This design was run with modified .lib files in place of the original ASAP7 PDK's. Gate delays, capacitances and power were changed (see the excerpt below), so these are not the results of the original ASAP7. The PDK's .lef, .gds and wire RC files are unchanged.

===== config.mk =====
export PLATFORM = asap7
export DESIGN_NAME = oka_seq_mult
export DESIGN_NICKNAME = d
export VERILOG_FILES = /design/src/rtl/oka_seq_mult.sv
export SDC_FILE = /design/constraint.sdc
export NUM_CORES = 2
export LEC_CHECK = 0
export ABC_CLOCK_PERIOD_IN_PS = 836
export BC_NLDM_LIB_FILES = /design/modified/asap7sc7p5t_AO_RVT_FF_nldm_211120.lib /design/modified/asap7sc7p5t_INVBUF_RVT_FF_nldm_220122.lib /design/modified/asap7sc7p5t_OA_RVT_FF_nldm_211120.lib /design/modified/asap7sc7p5t_SIMPLE_RVT_FF_nldm_211120.lib /design/modified/asap7sc7p5t_SEQ_RVT_FF_nldm_220123.lib
export BUFFER_PORTS_ARGS = -buffer_cell BUFx2_ASAP7_75t_R
export CORE_MARGIN = 2.5
export CORE_UTILIZATION = 40
export CORNER = BC
export CTS_CLUSTER_SIZE = 25
export DETAILED_ROUTE_END_ITERATION = 6
export SLEW_MARGIN = 5
export SYNTH_ARGS = -nofsm -noshare
export SYNTH_HDL_FRONTEND = slang
export SYNTH_SLANG_ARGS = --single-unit

===== constraint.sdc =====
# times in ps, capacitances in fF
create_clock -name clk -period 836 [get_ports clk]
set_clock_uncertainty 5 [all_clocks]
set_input_delay 167.2 -clock clk [delete_from_list [all_inputs] [get_ports clk]]
set_output_delay 167.2 -clock clk [all_outputs]
set_load 1 [all_outputs]

===== src/rtl/oka_seq_mult.sv =====
// oka_seq_mult -- multi-cycle odd-even Karatsuba carry-less multiplier over GF(2)[x].
//
// Each operand is split into its even- and odd-indexed coefficients:
// A(x) = Ae(x^2) + x*Ao(x^2). The block then reuses a single HALF x HALF
// carry-less core over three cycles:
//   MUL_E computes Pe = Ae*Be, MUL_O computes Po = Ao*Bo, and MUL_M computes
//   Pm = (Ae^Ao)*(Be^Bo).
// In the MUL_M cycle it recombines
//   A*B = Pe(x^2) + x^2*Po(x^2) + x*(Pm^Pe^Po)(x^2)
// into the unreduced product. Handshakes on both sides are valid/ready.
//
// Ports:
//   clk        rising-edge clock
//   rst        synchronous active-high reset (discards any in-flight product)
//   in_valid   operands a/b valid
//   in_ready   block accepts operands this cycle (IDLE, or DONE with out_ready)
//   a, b       N-bit operands, bit i = coefficient of x^i
//   out_valid  y holds a valid product
//   out_ready  consumer accepts y this cycle
//   y          (2N-1)-bit unreduced product
//   busy       high in any state other than IDLE
module oka_seq_mult #(
  parameter int N = 82,
  localparam int HALF = N / 2
) (
  input  logic           clk,
  input  logic           rst,
  input  logic           in_valid,
  output logic           in_ready,
  input  logic [N-1:0]   a,
  input  logic [N-1:0]   b,
  output logic           out_valid,
  input  logic           out_ready,
  output logic [2*N-2:0] y,
  output logic           busy
);

  if ((N % 2) != 0 || N < 4) begin : g_bad_n
    $error("oka_seq_mult: N must be even and >= 4");
  end

  typedef enum logic [2:0] {IDLE, MUL_E, MUL_O, MUL_M, DONE} state_t;

  state_t            state_reg, state_next;
  logic [N-1:0]      a_reg, b_reg;
  logic [N-2:0]      pe_reg, po_reg;
  logic [2*N-2:0]    y_reg, y_next;
  logic              out_valid_reg;
  logic              load;

  // Even/odd operand halves, taken from the captured operands only.
  logic [HALF-1:0]   ae, ao, be, bo, am, bm;

  for (genvar gi = 0; gi < HALF; gi++) begin : g_split
    assign ae[gi] = a_reg[2*gi];
    assign ao[gi] = a_reg[2*gi+1];
    assign be[gi] = b_reg[2*gi];
    assign bo[gi] = b_reg[2*gi+1];
  end

  assign am = ae ^ ao;
  assign bm = be ^ bo;

  function automatic logic [N-2:0] clmul_half(input logic [HALF-1:0] x,
                                              input logic [HALF-1:0] z);
    logic [N-2:0] acc;
    acc = '0;
    for (int i = 0; i < HALF; i++) begin
      if (z[i]) acc = acc ^ ({{(HALF-1){1'b0}}, x} << i);
    end
    return acc;
  endfunction

  // A single shared core, whose operands are selected by the current state.
  logic [HALF-1:0] core_x, core_z;
  logic [N-2:0]    core_p;
  logic [N-2:0]    t_mix;

  always_comb begin
    core_x = ae;
    core_z = be;
    case (state_reg)
      MUL_O: begin
        core_x = ao;
        core_z = bo;
      end
      MUL_M: begin
        core_x = am;
        core_z = bm;
      end
      default: ;
    endcase
    core_p = clmul_half(core_x, core_z);
  end

  // In MUL_M, core_p is Pm. Pe and Po are already registered.
  assign t_mix = core_p ^ pe_reg ^ po_reg;

  // Even product bits combine Pe[i] with Po[i-1]. The two end bits each
  // have only one contributor.
  for (genvar gi = 0; gi < N; gi++) begin : g_even
    if (gi == 0) begin : g_lo
      assign y_next[0] = pe_reg[0];
    end else if (gi == N-1) begin : g_hi
      assign y_next[2*gi] = po_reg[gi-1];
    end else begin : g_mid
      assign y_next[2*gi] = pe_reg[gi] ^ po_reg[gi-1];
    end
  end

  for (genvar gi = 0; gi < N-1; gi++) begin : g_odd
    assign y_next[2*gi+1] = t_mix[gi];
  end

  always_comb begin
    state_next = state_reg;
    in_ready   = 1'b0;
    load       = 1'b0;
    case (state_reg)
      IDLE: begin
        in_ready = 1'b1;
        if (in_valid) begin
          load       = 1'b1;
          state_next = MUL_E;
        end
      end
      MUL_E: state_next = MUL_O;
      MUL_O: state_next = MUL_M;
      MUL_M: state_next = DONE;
      DONE: begin
        // Delivering a result and accepting the next operands share one
        // edge. This is what gives one result every four cycles.
        in_ready = out_ready;
        if (out_ready) begin
          load       = in_valid;
          state_next = in_valid ? MUL_E : IDLE;
        end
      end
      default: state_next = IDLE;
    endcase
  end

  always_ff @(posedge clk) begin
    if (rst) begin
      state_reg     <= IDLE;
      a_reg         <= '0;
      b_reg         <= '0;
      pe_reg        <= '0;
      po_reg        <= '0;
      y_reg         <= '0;
      out_valid_reg <= 1'b0;
    end else begin
      state_reg <= state_next;
      if (load) begin
        a_reg <= a;
        b_reg <= b;
      end
      if (state_reg == MUL_E) pe_reg <= core_p;
      if (state_reg == MUL_O) po_reg <= core_p;
      if (state_reg == MUL_M) begin
        y_reg         <= y_next;
        out_valid_reg <= 1'b1;
      end else if (state_reg == DONE && out_ready) begin
        out_valid_reg <= 1'b0;
      end
    end
  end

  assign y         = y_reg;
  assign out_valid = out_valid_reg;
  assign busy      = (state_reg != IDLE);

endmodule


===== asap7_excerpts/config.mk =====
# Excerpt of asap7/config.mk
# A value set with ?= is a default, which the design's own settings replace.
export DONT_USE_CELLS          = *x1p*_ASAP7* *xp*_ASAP7*
export DONT_USE_CELLS          += SDF* ICG*
export IO_PLACER_H             ?= M4
export IO_PLACER_V             ?= M5
export MIN_ROUTING_LAYER       ?= M2
export MIN_CLK_ROUTING_LAYER   ?= M4
export MAX_ROUTING_LAYER       ?= M7

===== asap7_excerpts/tech.lef =====
# Excerpt of asap7/lef/asap7_tech_1x_201209.lef
LAYER M2
  TYPE ROUTING ;
  DIRECTION HORIZONTAL ;
  WIDTH 0.018 ;
  PITCH 0.045 0.036 ;
END M2
LAYER M3
  TYPE ROUTING ;
  DIRECTION VERTICAL ;
  PITCH 0.036 ;
  WIDTH 0.018 ;
END M3
LAYER M4
  TYPE ROUTING ;
  DIRECTION HORIZONTAL ;
  PITCH 0.048 ;
  WIDTH 0.024 ;
END M4
LAYER M5
  TYPE ROUTING ;
  DIRECTION VERTICAL ;
  PITCH 0.048 ;
  WIDTH 0.024 ;
END M5
LAYER M6
  TYPE ROUTING ;
  DIRECTION HORIZONTAL ;
  PITCH 0.064 ;
  WIDTH 0.032 ;
END M6
LAYER M7
  TYPE ROUTING ;
  DIRECTION VERTICAL ;
  PITCH 0.064 ;
  WIDTH 0.032 ;
  TYPE ROUTING ;
  DIRECTION VERTICAL ;
END M7
# Excerpt of asap7/lef/asap7sc7p5t_28_R_1x_220121a.lef
SITE asap7sc7p5t
  CLASS CORE ;
  SIZE 0.054 BY 0.270 ;
END asap7sc7p5t

===== asap7_excerpts/setRC.tcl =====
# Excerpt of asap7/setRC.tcl
# kohm/um and fF/um, for estimates until the routed wires are extracted.
set_layer_rc -layer M2 -resistance 4.62311E-02 -capacitance 1.84542E-01
set_layer_rc -layer M3 -resistance 3.63251E-02 -capacitance 1.53955E-01
set_layer_rc -layer M4 -resistance 2.03083E-02 -capacitance 1.89434E-01
set_layer_rc -layer M5 -resistance 1.93005E-02 -capacitance 1.71593E-01
set_layer_rc -layer M6 -resistance 1.18619E-02 -capacitance 1.76146E-01
set_layer_rc -layer M7 -resistance 1.25311E-02 -capacitance 1.47030E-01
set_wire_rc -signal -resistance 3.23151E-02 -capacitance 1.73323E-01
set_wire_rc -clock -resistance 5.13971E-02 -capacitance 1.44549E-01

===== asap7_excerpts/modified/cells.lib =====
/* Modified .lib (not the original ASAP7 values) */
/* An excerpt, not the whole library; the values are the modified ones that the flow read. It holds,
   for a selection of cell families, the type with the most total area after synthesis. It also
   covers part of the worst setup path after layout. Some of that path's arcs have their delay
   table, with only the index points near the path's slews and loads. Of an arc's conditions, only
   those that set its delay on the path are kept. The other tables are samples, cut to their first
   index points. Units and nominal conditions, the same in each file, are given once. Other cells,
   attributes and tables are omitted. */
/* /design/modified/asap7sc7p5t_AO_RVT_FF_nldm_211120.lib (modified) */
library (asap7sc7p5t_AO_RVT_FF_nldm_211120) {
  delay_model : table_lookup;
  capacitive_load_unit (1,ff);
  leakage_power_unit : "1pW";
  time_unit : "1ps";
  voltage_unit : "1V";
  nom_voltage : 0.77;
  lu_table_template (delay_template_7x7_x1) {
    variable_1 : input_net_transition;
    variable_2 : total_output_net_capacitance;
  }
  power_lut_template (power_template_7x7_x1) {
    variable_1 : input_transition_time;
    variable_2 : total_output_net_capacitance;
  }
  cell (AO22x1_ASAP7_75t_R) {
    area : 0.13122;
    leakage_power () {
      value : 60.3772;
    }
    pin (Y) {
      direction : output;
      function : "(A1 * A2) + (B1 * B2)";
      internal_power () {
        related_pin : "B2";
        when : "(!A1 * !A2 * B1)";
        rise_power (power_template_7x7_x1) {
          index_1 ("5, 10");
          index_2 ("0.72, 1.44, 2.88");
          values ( \
            "0.103424, 0.107653, 0.112241", \
            "0.0999145, 0.103897, 0.10854" \
          );
        }
      }
    }
    pin (A1) {
      direction : input;
      capacitance : 0.48154;
      rise_capacitance : 0.48154;
      fall_capacitance : 0.481269;
    }
    pin (A2) {
      direction : input;
      capacitance : 0.523268;
      rise_capacitance : 0.516844;
      fall_capacitance : 0.523268;
    }
    pin (B1) {
      direction : input;
      capacitance : 0.509804;
      rise_capacitance : 0.509804;
      fall_capacitance : 0.503781;
    }
    pin (B2) {
      direction : input;
      capacitance : 0.54071;
      rise_capacitance : 0.54071;
      fall_capacitance : 0.54004;
    }
  }
  cell (AOI21x1_ASAP7_75t_R) {
    area : 0.11664;
    pin (Y) {
      direction : output;
      function : "(!A1 * !B) + (!A2 * !B)";
      timing () {
        related_pin : "A2";
        timing_sense : negative_unate;
        timing_type : combinational;
        cell_rise (delay_template_7x7_x1) {
          index_1 ("10, 20, 40");
          index_2 ("0.72, 1.44");
          values ( \
            "14.7428, 17.9135", \
            "17.782, 21.4454", \
            "22.154, 26.592" \
          );
        }
      }
    }
    pin (A1) {
      direction : input;
      capacitance : 1.43816;
      rise_capacitance : 1.419;
      fall_capacitance : 1.43816;
    }
    pin (A2) {
      direction : input;
      capacitance : 1.26413;
      rise_capacitance : 1.26305;
      fall_capacitance : 1.26413;
    }
    pin (B) {
      direction : input;
      capacitance : 1.44028;
      rise_capacitance : 1.44028;
      fall_capacitance : 1.43739;
    }
  }
}
/* /design/modified/asap7sc7p5t_INVBUF_RVT_FF_nldm_220122.lib (modified) */
library (asap7sc7p5t_INVBUF_RVT_FF_nldm_211120) {
  lu_table_template (delay_template_7x7_x1) {
    variable_1 : input_net_transition;
    variable_2 : total_output_net_capacitance;
  }
  cell (BUFx24_ASAP7_75t_R) {
    area : 0.4374;
    pin (Y) {
      direction : output;
      function : "A";
      timing () {
        related_pin : "A";
        timing_sense : positive_unate;
        timing_type : combinational;
        cell_fall (delay_template_7x7_x1) {
          index_1 ("20, 40");
          index_2 ("46.08, 92.16, 184.32");
          values ( \
            "38.8283, 48.3184, 66.0886", \
            "46.7586, 56.2371, 74.0665" \
          );
        }
      }
    }
    pin (A) {
      direction : input;
      capacitance : 2.6595;
      rise_capacitance : 2.6595;
      fall_capacitance : 2.65612;
    }
  }
  cell (BUFx2_ASAP7_75t_R) {
    area : 0.0729;
    leakage_power () {
      value : 59.1454;
    }
    pin (Y) {
      direction : output;
      function : "A";
    }
    pin (A) {
      direction : input;
      capacitance : 0.588583;
      rise_capacitance : 0.588583;
      fall_capacitance : 0.58824;
    }
  }
  cell (INVx1_ASAP7_75t_R) {
    area : 0.04374;
    leakage_power () {
      value : 34.5732;
    }
    pin (Y) {
      direction : output;
      function : "!A";
      timing () {
        related_pin : "A";
        timing_sense : negative_unate;
        timing_type : combinational;
        cell_rise (delay_template_7x7_x1) {
          index_1 ("5, 10, 20");
          index_2 ("0.72, 1.44");
          values ( \
            "5.76583, 7.9582", \
            "7.40664, 9.8251", \
            "9.7287, 12.9412" \
          );
        }
      }
    }
    pin (A) {
      direction : input;
      capacitance : 0.881994;
      rise_capacitance : 0.881945;
      fall_capacitance : 0.881994;
    }
  }
}
/* /design/modified/asap7sc7p5t_OA_RVT_FF_nldm_211120.lib (modified) */
library (asap7sc7p5t_OA_RVT_FF_nldm_211120) {
  lu_table_template (delay_template_7x7_x1) {
    variable_1 : input_net_transition;
    variable_2 : total_output_net_capacitance;
  }
  cell (OA211x2_ASAP7_75t_R) {
    area : 0.11664;
    leakage_power () {
      value : 72.5142;
    }
    pin (Y) {
      direction : output;
      function : "(A1 * B * C) + (A2 * B * C)";
      timing () {
        related_pin : "A1";
        timing_sense : positive_unate;
        timing_type : combinational;
        cell_rise (delay_template_7x7_x1) {
          index_1 ("5, 10, 20");
          index_2 ("1.44, 2.88, 5.76");
          values ( \
            "27.4898, 31.5858, 38.3508", \
            "29.5058, 33.4658, 40.2634", \
            "33.3872, 37.4434, 44.2154" \
          );
        }
      }
    }
    pin (A1) {
      direction : input;
      capacitance : 0.616929;
      rise_capacitance : 0.611768;
      fall_capacitance : 0.616929;
    }
    pin (A2) {
      direction : input;
      capacitance : 0.650278;
      rise_capacitance : 0.649876;
      fall_capacitance : 0.650278;
    }
    pin (B) {
      direction : input;
      capacitance : 0.498199;
      rise_capacitance : 0.498199;
      fall_capacitance : 0.490532;
    }
    pin (C) {
      direction : input;
      capacitance : 0.509878;
      rise_capacitance : 0.509878;
      fall_capacitance : 0.500622;
    }
  }
}
/* /design/modified/asap7sc7p5t_SIMPLE_RVT_FF_nldm_211120.lib (modified) */
library (asap7sc7p5t_SIMPLE_RVT_FF_nldm_250407) {
  lu_table_template (delay_template_7x7) {
    variable_1 : input_net_transition;
    variable_2 : total_output_net_capacitance;
  }
  power_lut_template (power_template_7x7) {
    variable_1 : input_transition_time;
    variable_2 : total_output_net_capacitance;
  }
  cell (AND2x2_ASAP7_75t_R) {
    area : 0.08748;
    cell_leakage_power : 61.231;
    leakage_power () {
      value : 61.231;
    }
    pin (Y) {
      direction : output;
      function : "(A * B)";
      timing () {
        related_pin : "A";
        timing_sense : positive_unate;
        timing_type : combinational;
        cell_rise (delay_template_7x7) {
          index_1 ("5, 10, 20");
          index_2 ("1.44, 2.88");
          values ( \
            "17.2986, 20.2606", \
            "18.4532, 21.4124", \
            "20.5138, 23.4887" \
          );
        }
      }
    }
    pin (A) {
      direction : input;
      capacitance : 0.842635;
      rise_capacitance : 0.842635;
      fall_capacitance : 0.825812;
    }
    pin (B) {
      direction : input;
      capacitance : 0.859746;
      rise_capacitance : 0.858447;
      fall_capacitance : 0.859746;
    }
  }
  cell (NAND2x1_ASAP7_75t_R) {
    area : 0.08748;
    cell_leakage_power : 66.4507;
    leakage_power () {
      value : 66.4507;
    }
    pin (Y) {
      direction : output;
      function : "(!A) + (!B)";
    }
    pin (A) {
      direction : input;
      capacitance : 1.39188;
      rise_capacitance : 1.39188;
      fall_capacitance : 1.34845;
    }
    pin (B) {
      direction : input;
      capacitance : 1.39391;
      rise_capacitance : 1.39183;
      fall_capacitance : 1.39391;
    }
  }
  cell (NAND2x2_ASAP7_75t_R) {
    area : 0.1458;
    pin (Y) {
      direction : output;
      function : "(!A) + (!B)";
      timing () {
        related_pin : "A";
        timing_sense : negative_unate;
        timing_type : combinational;
        cell_rise (delay_template_7x7) {
          index_1 ("160, 320");
          index_2 ("1.44, 2.88");
          values ( \
            "51.7175, 60.5183", \
            "76.3789, 87.6904" \
          );
        }
      }
    }
    pin (A) {
      direction : input;
      capacitance : 2.70783;
      rise_capacitance : 2.70783;
      fall_capacitance : 2.62669;
    }
    pin (B) {
      direction : input;
      capacitance : 2.86607;
      rise_capacitance : 2.86116;
      fall_capacitance : 2.86607;
    }
  }
  cell (NOR2x1_ASAP7_75t_R) {
    area : 0.08748;
    cell_leakage_power : 44.4967;
    leakage_power () {
      value : 44.4967;
    }
    pin (Y) {
      direction : output;
      function : "(!A * !B)";
      timing () {
        related_pin : "A";
        timing_sense : negative_unate;
        timing_type : combinational;
        cell_rise (delay_template_7x7) {
          index_1 ("5, 10");
          index_2 ("0.72, 1.44");
          values ( \
            "11.9441, 15.2695", \
            "14.0895, 17.5211" \
          );
        }
      }
    }
    pin (A) {
      direction : input;
      capacitance : 1.12212;
      rise_capacitance : 1.08433;
      fall_capacitance : 1.12212;
    }
    pin (B) {
      direction : input;
      capacitance : 1.13732;
      rise_capacitance : 1.13732;
      fall_capacitance : 1.1353;
    }
  }
  cell (OR3x1_ASAP7_75t_R) {
    area : 0.08748;
    cell_leakage_power : 61.1576;
    leakage_power () {
      value : 61.1576;
    }
    pin (Y) {
      direction : output;
      function : "(A) + (B) + (C)";
      timing () {
        related_pin : "A";
        timing_sense : positive_unate;
        timing_type : combinational;
        cell_rise (delay_template_7x7) {
          index_1 ("5, 10, 20");
          index_2 ("0.72, 1.44");
          values ( \
            "13.6802, 16.5306", \
            "15.6073, 18.4613", \
            "18.2396, 21.1347" \
          );
        }
      }
    }
    pin (A) {
      direction : input;
      capacitance : 0.653695;
      rise_capacitance : 0.653695;
      fall_capacitance : 0.652467;
    }
    pin (B) {
      direction : input;
      capacitance : 0.613187;
      rise_capacitance : 0.60146;
      fall_capacitance : 0.613187;
    }
    pin (C) {
      direction : input;
      capacitance : 0.646268;
      rise_capacitance : 0.633163;
      fall_capacitance : 0.646268;
    }
  }
  cell (XNOR2x1_ASAP7_75t_R) {
    area : 0.17496;
    pin (Y) {
      direction : output;
      function : "(A * B) + (!A * !B)";
      timing () {
        related_pin : "A";
        timing_sense : positive_unate;
        timing_type : combinational;
        when : "B";
        cell_rise (delay_template_7x7) {
          index_1 ("10, 20, 40, 80, 160");
          index_2 ("1.44, 2.88, 5.76, 11.52");
          values ( \
            "34.8618, 39.8355, 48.4714, 64.3991", \
            "40.2857, 45.3031, 54.0143, 69.9759", \
            "47.8733, 52.9996, 61.8461, 78.0441", \
            "58.2287, 63.435, 72.3615, 88.5519", \
            "71.8476, 77.4056, 86.6188, 102.931" \
          );
        }
      }
      timing () {
        related_pin : "A";
        timing_sense : non_unate;
        timing_type : combinational;
        cell_rise (delay_template_7x7) {
          index_1 ("20, 40, 80");
          index_2 ("1.44, 2.88, 5.76");
          values ( \
            "28.2887, 36.5794, 51.7007", \
            "36.6927, 47.3282, 64.8573", \
            "48.4418, 62.015, 84.8161" \
          );
        }
      }
    }
    pin (A) {
      direction : input;
      capacitance : 1.79891;
      rise_capacitance : 1.75114;
      fall_capacitance : 1.79891;
    }
    pin (B) {
      direction : input;
      capacitance : 1.81819;
      rise_capacitance : 1.8029;
      fall_capacitance : 1.81819;
    }
  }
  cell (XNOR2x2_ASAP7_75t_R) {
    area : 0.16038;
    cell_leakage_power : 126.579;
    leakage_power () {
      value : 126.579;
    }
    pin (Y) {
      direction : output;
      function : "(A * B) + (!A * !B)";
      internal_power () {
        related_pin : "B";
        rise_power (power_template_7x7) {
          index_1 ("5, 10");
          index_2 ("1.44, 2.88, 5.76");
          values ( \
            "1.47345, 1.4967, 1.51644", \
            "1.45937, 1.48123, 1.50218" \
          );
        }
      }
    }
    pin (A) {
      direction : input;
      capacitance : 1.158;
      rise_capacitance : 1.15114;
      fall_capacitance : 1.158;
    }
    pin (B) {
      direction : input;
      capacitance : 1.08534;
      rise_capacitance : 1.08534;
      fall_capacitance : 0.982492;
    }
  }
}
/* /design/modified/asap7sc7p5t_SEQ_RVT_FF_nldm_220123.lib (modified) */
library (asap7sc7p5t_SEQ_RVT_FF_nldm_220123) {
  lu_table_template (delay_template_7x7) {
    variable_1 : input_net_transition;
    variable_2 : total_output_net_capacitance;
  }
  power_lut_template (passive_power_template_7x1) {
    variable_1 : input_transition_time;
  }
  cell (DFFHQNx1_ASAP7_75t_R) {
    area : 0.2916;
    leakage_power () {
      value : 210.977;
    }
    pin (QN) {
      direction : output;
      function : "IQN";
    }
    pin (CLK) {
      direction : input;
      capacitance : 0.605532;
      rise_capacitance : 0.600241;
      fall_capacitance : 0.605532;
      internal_power () {
        when : "(!D * !QN)";
        fall_power (passive_power_template_7x1) {
          index_1 ("5, 10");
          values ( \
            "0.540154, 0.535794" \
          );
        }
      }
    }
    pin (D) {
      direction : input;
      capacitance : 0.720766;
      rise_capacitance : 0.720766;
      fall_capacitance : 0.718337;
    }
    ff (IQN,IQNN) {
      clocked_on : "CLK";
      next_state : "!D";
    }
  }
  cell (DFFHQNx3_ASAP7_75t_R) {
    area : 0.32076;
    pin (QN) {
      direction : output;
      function : "IQN";
      timing () {
        related_pin : "CLK";
        timing_sense : non_unate;
        timing_type : rising_edge;
        cell_fall (delay_template_7x7) {
          index_1 ("10, 20");
          index_2 ("2.88, 5.76, 11.52");
          values ( \
            "79.1567, 87.4823, 100.509", \
            "83.4432, 91.7706, 104.8" \
          );
        }
      }
    }
    pin (CLK) {
      direction : input;
      capacitance : 0.605722;
      rise_capacitance : 0.600894;
      fall_capacitance : 0.605722;
    }
    pin (D) {
      direction : input;
      capacitance : 0.721104;
      rise_capacitance : 0.721104;
      fall_capacitance : 0.718639;
    }
    ff (IQN,IQNN) {
      clocked_on : "CLK";
      next_state : "!D";
    }
  }
}

(results with the modified .lib)
# Yosys cells after proc, flatten, opt, wreduce, memory -nomap -nowiden

Index checks and enable logic that the tools add are counted.

Bits in registers: 493
Output and inout port bits: 166
Logic and storage cells: 195

Eq/ne operators: 6
Mux-type cells: 53
Bitwise gates (word level): 124
Reductions and logical operators: 5

Operators by type and width:

| operator                         | number |
|---|---|
| two-way mux 81 bit               | 40 |
| XOR 81 bit                       | 3 |
| case mux 41 bit (2 select lines) | 2 |
| XOR 41 bit                       | 2 |
| XOR 81 x 42 -> 81 bit            | 1 |
| XOR 81 x 43 -> 81 bit            | 1 |
| XOR 81 x 44 -> 81 bit            | 1 |
| XOR 81 x 45 -> 81 bit            | 1 |
| XOR 81 x 46 -> 81 bit            | 1 |
| XOR 81 x 47 -> 81 bit            | 1 |
| XOR 81 x 48 -> 81 bit            | 1 |
| XOR 81 x 49 -> 81 bit            | 1 |
| XOR 81 x 50 -> 81 bit            | 1 |
| XOR 81 x 51 -> 81 bit            | 1 |
| XOR 81 x 52 -> 81 bit            | 1 |
| XOR 81 x 53 -> 81 bit            | 1 |
| XOR 81 x 54 -> 81 bit            | 1 |
| XOR 81 x 55 -> 81 bit            | 1 |
| XOR 81 x 56 -> 81 bit            | 1 |
| XOR 81 x 57 -> 81 bit            | 1 |
| XOR 81 x 58 -> 81 bit            | 1 |
| XOR 81 x 59 -> 81 bit            | 1 |
| XOR 81 x 60 -> 81 bit            | 1 |
| XOR 81 x 61 -> 81 bit            | 1 |
| other kinds (34)                 | 121 |

# Depth between registers and ports, before layout

Depth in word-level cells: 85
Depth in mapped cells: 18
Depth with buffers taken out: 12

# Worst setup path after synthesis

OpenSTA, ideal clock, no wires.

Kind: reg-to-reg
Start: reg state_reg[2]
End: reg y_reg[21] (netlist: y[21])
Setup time: 23.8 ps
Arrival time: 639.9 ps
Data required time: 807.2 ps
Setup slack: 167.3 ps
Stages on the path, launching flop included: 18
Clock period less this slack: 668.7 ps
Cell sequence: DFFHQNx1 > BUFx6f > INVx6 > BUFx12f > BUFx6f > OR3x1 > AO21x2 > NAND2x1 > BUFx3 > BUFx3 > AND2x2 > XOR2x2 > XNOR2x2 > XNOR2x2 > XNOR2x2 > XNOR2x1 > AO21x1 > AND2x2

Cells in the longest elaborated chain, start to end: 85
Elaborated cells between the ends (all ways): 87

Ends and longest elaborated chain:

| element                                                | line    | text |
|---|---|---|
| start, declared                                        | 44      | `state_t state_reg, state_next;` |
| start signal, assigned                                 | 153     | `state_reg <= state_next;` |
| equality test 3 x 2 -> 1 bit, on equally long branches | 82, 160 |  |
| case mux 41 bit (2 select lines)                       | 82      | `case (state_reg)` |
| two-way mux 41 bit                                     | 69      | `if (z[i]) acc = acc ^ ({{(HALF-1){1'b0}}, x} << i);` |
| XOR 81 x 42 -> 81 bit                                  | 69      |  |
| two-way mux 81 bit                                     | 69      |  |
| XOR 81 x 43 -> 81 bit                                  | 69      |  |
| two-way mux 81 bit                                     | 69      |  |
| XOR 81 x 44 -> 81 bit                                  | 69      |  |
| [68 not listed]                                        | --      |  |
| two-way mux 81 bit                                     | 69      |  |
| XOR 81 x 79 -> 81 bit                                  | 69      |  |
| two-way mux 81 bit                                     | 69      |  |
| XOR 81 x 80 -> 81 bit                                  | 69      |  |
| two-way mux 81 bit                                     | 69      |  |
| XOR 81 bit                                             | 69      |  |
| two-way mux 81 bit                                     | 69      |  |
| XOR 81 bit (2 in series)                               | 97      | `assign t_mix = core_p ^ pe_reg ^ po_reg;` |
| end signal, assigned                                   | 161     | `y_reg <= y_next;` |
| end, declared                                          | 47      | `logic [2*N-2:0] y_reg, y_next;` |

Parallel ways exist; a longest one is shown, timed or not.
A chain may end at the register's enable or synchronous reset.

# Final worst setup path

Start: reg state_reg[0]
End: reg y_reg[87] (netlist: y[87])

Cells in the longest elaborated chain, start to end: 83
Elaborated cells between the ends (all ways): 85

Ends and longest elaborated chain:

| element                                                | line |
|---|---|
| equality test 3 x 2 -> 1 bit, on equally long branches | 82, 160 |
| case mux 41 bit (2 select lines)                       | 82 |
| two-way mux 81 bit                                     | 69 |
| XOR 81 x 43 -> 81 bit                                  | 69 |
| two-way mux 81 bit                                     | 69 |
| XOR 81 x 44 -> 81 bit                                  | 69 |
| two-way mux 81 bit                                     | 69 |
| XOR 81 x 45 -> 81 bit                                  | 69 |
| [66 not listed]                                        | -- |
| two-way mux 81 bit                                     | 69 |
| XOR 81 x 79 -> 81 bit                                  | 69 |
| two-way mux 81 bit                                     | 69 |
| XOR 81 x 80 -> 81 bit                                  | 69 |
| two-way mux 81 bit                                     | 69 |
| XOR 81 bit                                             | 69 |
| two-way mux 81 bit                                     | 69 |
| XOR 81 bit (2 in series)                               | 97 |

Parallel ways exist; a longest one is shown, timed or not.

# The excerpt's cells in the synthesized netlist

Instances and area:

| library cell     | number | total area (um^2) |
|---|---|---|
| XNOR2x2          | 1,246  | 199.833 |
| DFFHQNx1         | 493    | 143.759 |
| AO22x1           | 778    | 102.089 |
| AND2x2           | 787    | 68.847 |
| XNOR2x1          | 361    | 63.161 |
| NAND2x1          | 696    | 60.886 |
| OA211x2          | 390    | 45.490 |
| BUFx2            | 386    | 28.139 |
| INVx1            | 320    | 13.997 |
| NAND2x2          | 60     | 8.748 |
| OR3x1            | 85     | 7.436 |
| NOR2x1           | 58     | 5.074 |
| AOI21x1          | 11     | 1.283 |
| other types (18) | 880    | 103.066 |
| all cells        | 6,551  | 851.807 |

# Worst setup path after layout, arc by arc

Extracted parasitics: loads include the wires, and delays are computed at the effective capacitance, not at the whole load.

Kind: reg-to-reg
Clock arrival at the launching flip-flop: 104.0 ps

Arc by arc:

| library cell | arc       | transitions  | wire delay to the input (ps) | input slew (ps) | fanout | load capacitance (fF) | arc delay (ps) | arrival at the output (ps) |
|---|---|---|---|---|---|---|---|---|
| DFFHQNx3     | CLK to QN | rise to fall | 0.0                          | 19.3            | 2      | 3.59                  | 85.1           | 189.1 |
| BUFx24       | A to Y    | fall to fall | 0.3                          | 36.1            | 57     | 92.89                 | 40.4           | 229.8 |
| NAND2x2      | A to Y    | fall to rise | 63.8                         | 204.6           | 1      | 0.77                  | 54.2           | 347.7 |
| AO21x1       | A1 to Y   | rise to rise | 0.1                          | 52.8            | 1      | 1.73                  | 34.7           | 382.5 |
| BUFx6f       | A to Y    | rise to rise | 0.3                          | 24.1            | 12     | 16.61                 | 25.5           | 408.3 |
| BUFx6f       | A to Y    | rise to rise | 9.5                          | 41.4            | 10     | 11.87                 | 28.7           | 446.5 |
| AO22x2       | A2 to Y   | rise to rise | 6.7                          | 30.5            | 1      | 2.29                  | 41.9           | 495.0 |
| XOR2x2       | B to Y    | rise to rise | 0.5                          | 22.7            | 1      | 1.80                  | 60.3           | 555.9 |
| XNOR2x1      | A to Y    | rise to rise | 0.1                          | 20.8            | 1      | 1.86                  | 42.0           | 598.0 |
| XNOR2x1      | B to Y    | rise to rise | 0.1                          | 38.8            | 1      | 1.84                  | 44.0           | 642.1 |
| XNOR2x1      | B to Y    | rise to rise | 0.1                          | 49.6            | 1      | 3.13                  | 50.4           | 692.5 |
| XNOR2x1      | A to Y    | rise to rise | 0.8                          | 63.7            | 1      | 4.75                  | 68.8           | 762.2 |
| XNOR2x2      | A to Y    | rise to fall | 1.9                          | 92.7            | 3      | 5.74                  | 87.9           | 852.0 |
| XNOR2x1      | B to Y    | fall to fall | 2.1                          | 44.1            | 1      | 1.71                  | 50.3           | 904.5 |
| AOI21x1      | A2 to Y   | fall to rise | 0.3                          | 36.1            | 1      | 0.88                  | 22.2           | 926.9 |

Arrival time: 927.0 ps
Data required time: 912.2 ps
Setup slack: -14.8 ps

(results with the modified .lib)
==> flow_summary.ini <==
[global_route]
grt_max_degree = 149
gr-total-overflow = 0
grt_use_total_pct = 13.0
grt_pass1_wl_um = 39800
first_global_vias = 53800

[cells_and_area]
layout.nets = 6848
n_fill_cell = 10200
num_antenna_cells = 0
final_common_cell = XNOR2x2
multi_input_area_um2 = 641
largest_register_ffs = 163
layout_common_cells = XNOR2x2 (1246), AND2x2 (787), AO22x1 (776)
instances_no_fill = 7129
syn2layout_area_growth_pct = 4.78
seqCellArea_um2 = 144
drive_above_1_share_pct = 55.2

[sta]
fmax_ghz = 1.18
fin_setup_tns_ps = -142
finalSetupViolations = 27
period_needed_ps = 851
min_period_over_period_pct = 102
worst_slew_pin_slew_ps = 278
setup_ws_ps = -14.8
rsz0062_at_grt = true
finalHoldViolations = 0
finalMaxSlewViolations = 0
max_slew_margin_pct = 13.2

[drt]
routed_wl_um = 29900
wl_per_cell_um = 4.20
routed.top_layer = M7
dr.pass1.iters = 6
viasPerCell = 9.03
dr_wl_m3_um = 12800
route.antenna.remaining_nets = 0
wl_m4_um = 4940
post-route-drc-count = 0
vias = 64400
m2Wirelength_um = 10700
drt_iter0_drc = 1169

[power_and_ir_drop]
peakVddDrop_uv = 2850
power_density_nw_per_um2 = 6390
p_leak_nw = 590

[worst_setup_path]
crit_arrival_ps = 927
rr_worst_depth = 14
endpoint_kind = flip-flop
start_kind = flip-flop
reg2reg_from = state_reg[0]
setup.worst_path.class = reg -> reg
r2r_slack_ps = -15
cp_max_fo = 57
cp.required_ps = 912
r2r_end = y[87]

[placement]
place_hpwl_um = 20700
gp_congestion = 0.670
portBuffers = 333
post-place-cells = 7049
post-place-ws_ps = 8.71

[synthesis]
synth_area_leader_cell = XNOR2x2
yosysTopAreaCellShare_pct = 23.5
synth.area.top_cells = XNOR2x2 (23%), DFFHQNx1 (17%), AO22x1 (12%)
postSynthAreaPerCell_um2 = 0.130
syn_nets = 6719
synth_seq_area_share_pct = 16.9
ys.flop_type = DFFHQNx1
syn_area_um2 = 852
ys_types = 31
async_flop_share_pct = 0
synthCells = 6551
synth-seq-cells = 493
synth_warnings = 1

[floorplan]
dieArea_um2 = 2620
core_area_um2 = 2110
start_util_pct = 40.3
die_y_um = 51.1
ios = 334
fp.dieW_um = 51.1
rows = 170

[hold_path]
whs_path_depth = 2
hold_path_startpoint = y[108]
min_to = y[108]
worstHoldPathType = reg -> reg

[run_status]
status = finished with violations
violations = setup timing

[clock_network]
clock_path_buffers = 3
clk_latency_ps = 110
root_buffer = BUFx16f
clkSlewWorstSetupHoldPaths_ps = 20
cts_tree = done
holdBufCountCts = 0
ctsHtreeMaxLevel = 1
cts_buffers = 29
cts_sinks = 493

[job]
cap_violations = 0
-- synthesized netlist by cell type, types with 27 or more instances --
cell / instances
OA21x2: 49
XNOR2x1: 361
OA211x2: 390
BUFx4f: 27
NOR2x1: 58
NAND2x2: 60
BUFx3: 152
NAND2x1: 696
DFFHQNx1: 493
BUFx2: 386
AO21x2: 89
INVx1: 320
AO22x1: 778
BUFx6f: 46
AO21x1: 212
XNOR2x2: 1246
AND2x2: 787
OR3x1: 85
XOR2x2: 241
-- critical path, stage by stage, from the launching register on --
cell and delay, ps:
DFFHQNx3 85, BUFx24 40, NAND2x2 54, AO21x1 35, BUFx6f 25, BUFx6f 29
AO22x2 42, XOR2x2 60, XNOR2x1 42, XNOR2x1 44, XNOR2x1 50, XNOR2x1 69
XNOR2x2 88, XNOR2x1 50, AOI21x1 22
-- kinds of logic after synthesis --
logic type	count (synthesis)	share of synthesized area, %
buf+inv	943	7.96
compound gates	1539	21.5
simple gates	1725	18.2
flops	493	16.9
xor+xnor	1851	35.5
-- per-stage QoR --
step                      utilization [%]  area, um2  hold WS (ps)  total power [mW]
after floorplan                         -        852          73.5              4.26
after global placement               41.3        873          73.5              4.83
after detailed placement             41.3        873          73.6              4.85
after CTS                            42.0        889          53.1              5.67
after global routing                 42.2        893          68.0              5.82
final                                42.2        893          73.8              5.70
-- worst max path at each step --
stage            startpoint    endpoint  cells past startpoint
2_1_floorplan  state_reg[2]       y[21]                     17
6_report       state_reg[0]       y[87]                     14
4_1_cts        state_reg[0]       y[79]                     14
3_3_place_gp   state_reg[1]  pe_reg[35]                     13
5_1_grt        state_reg[0]       y[87]                     13
3_5_place_dp   state_reg[1]  pe_reg[35]                     13
-- metal layers --
layer / vias up / GRT usage [%]
M1: 21300 / -
M2: 36000 / 29.3
M3: 5972 / 23.6
M4: 1018 / 7.27
M5: 77 / 3.49
M6: 21 / 0.108
M7: - / 0.230
-- cell type report --
class	instances	share of cell area, %
inverters	323	1.61
clock buffers	38	1.49
multi-input cells	5116	71.8
well taps	426	1.39
flip-flops and latches	493	16.1
repair buffers	717	7.32
clock inverters	16	0.258
-- where the power goes --
part	total, mW	switching (mW)	internal (mW)
Combinational	4.00	1.92	2.08
Clock	0.830	0.396	0.434
Sequential	0.872	0.106	0.766
-- repair_timing --
action / in CTS / in global routing
cloned: 0 / 1
endpoints found under the setup margin: 2 / 94
setup buffers: 0 / 23
pin swaps: 0 / 16
gates resized for setup: 1 / 11
(Power assumes the default switching activity.)
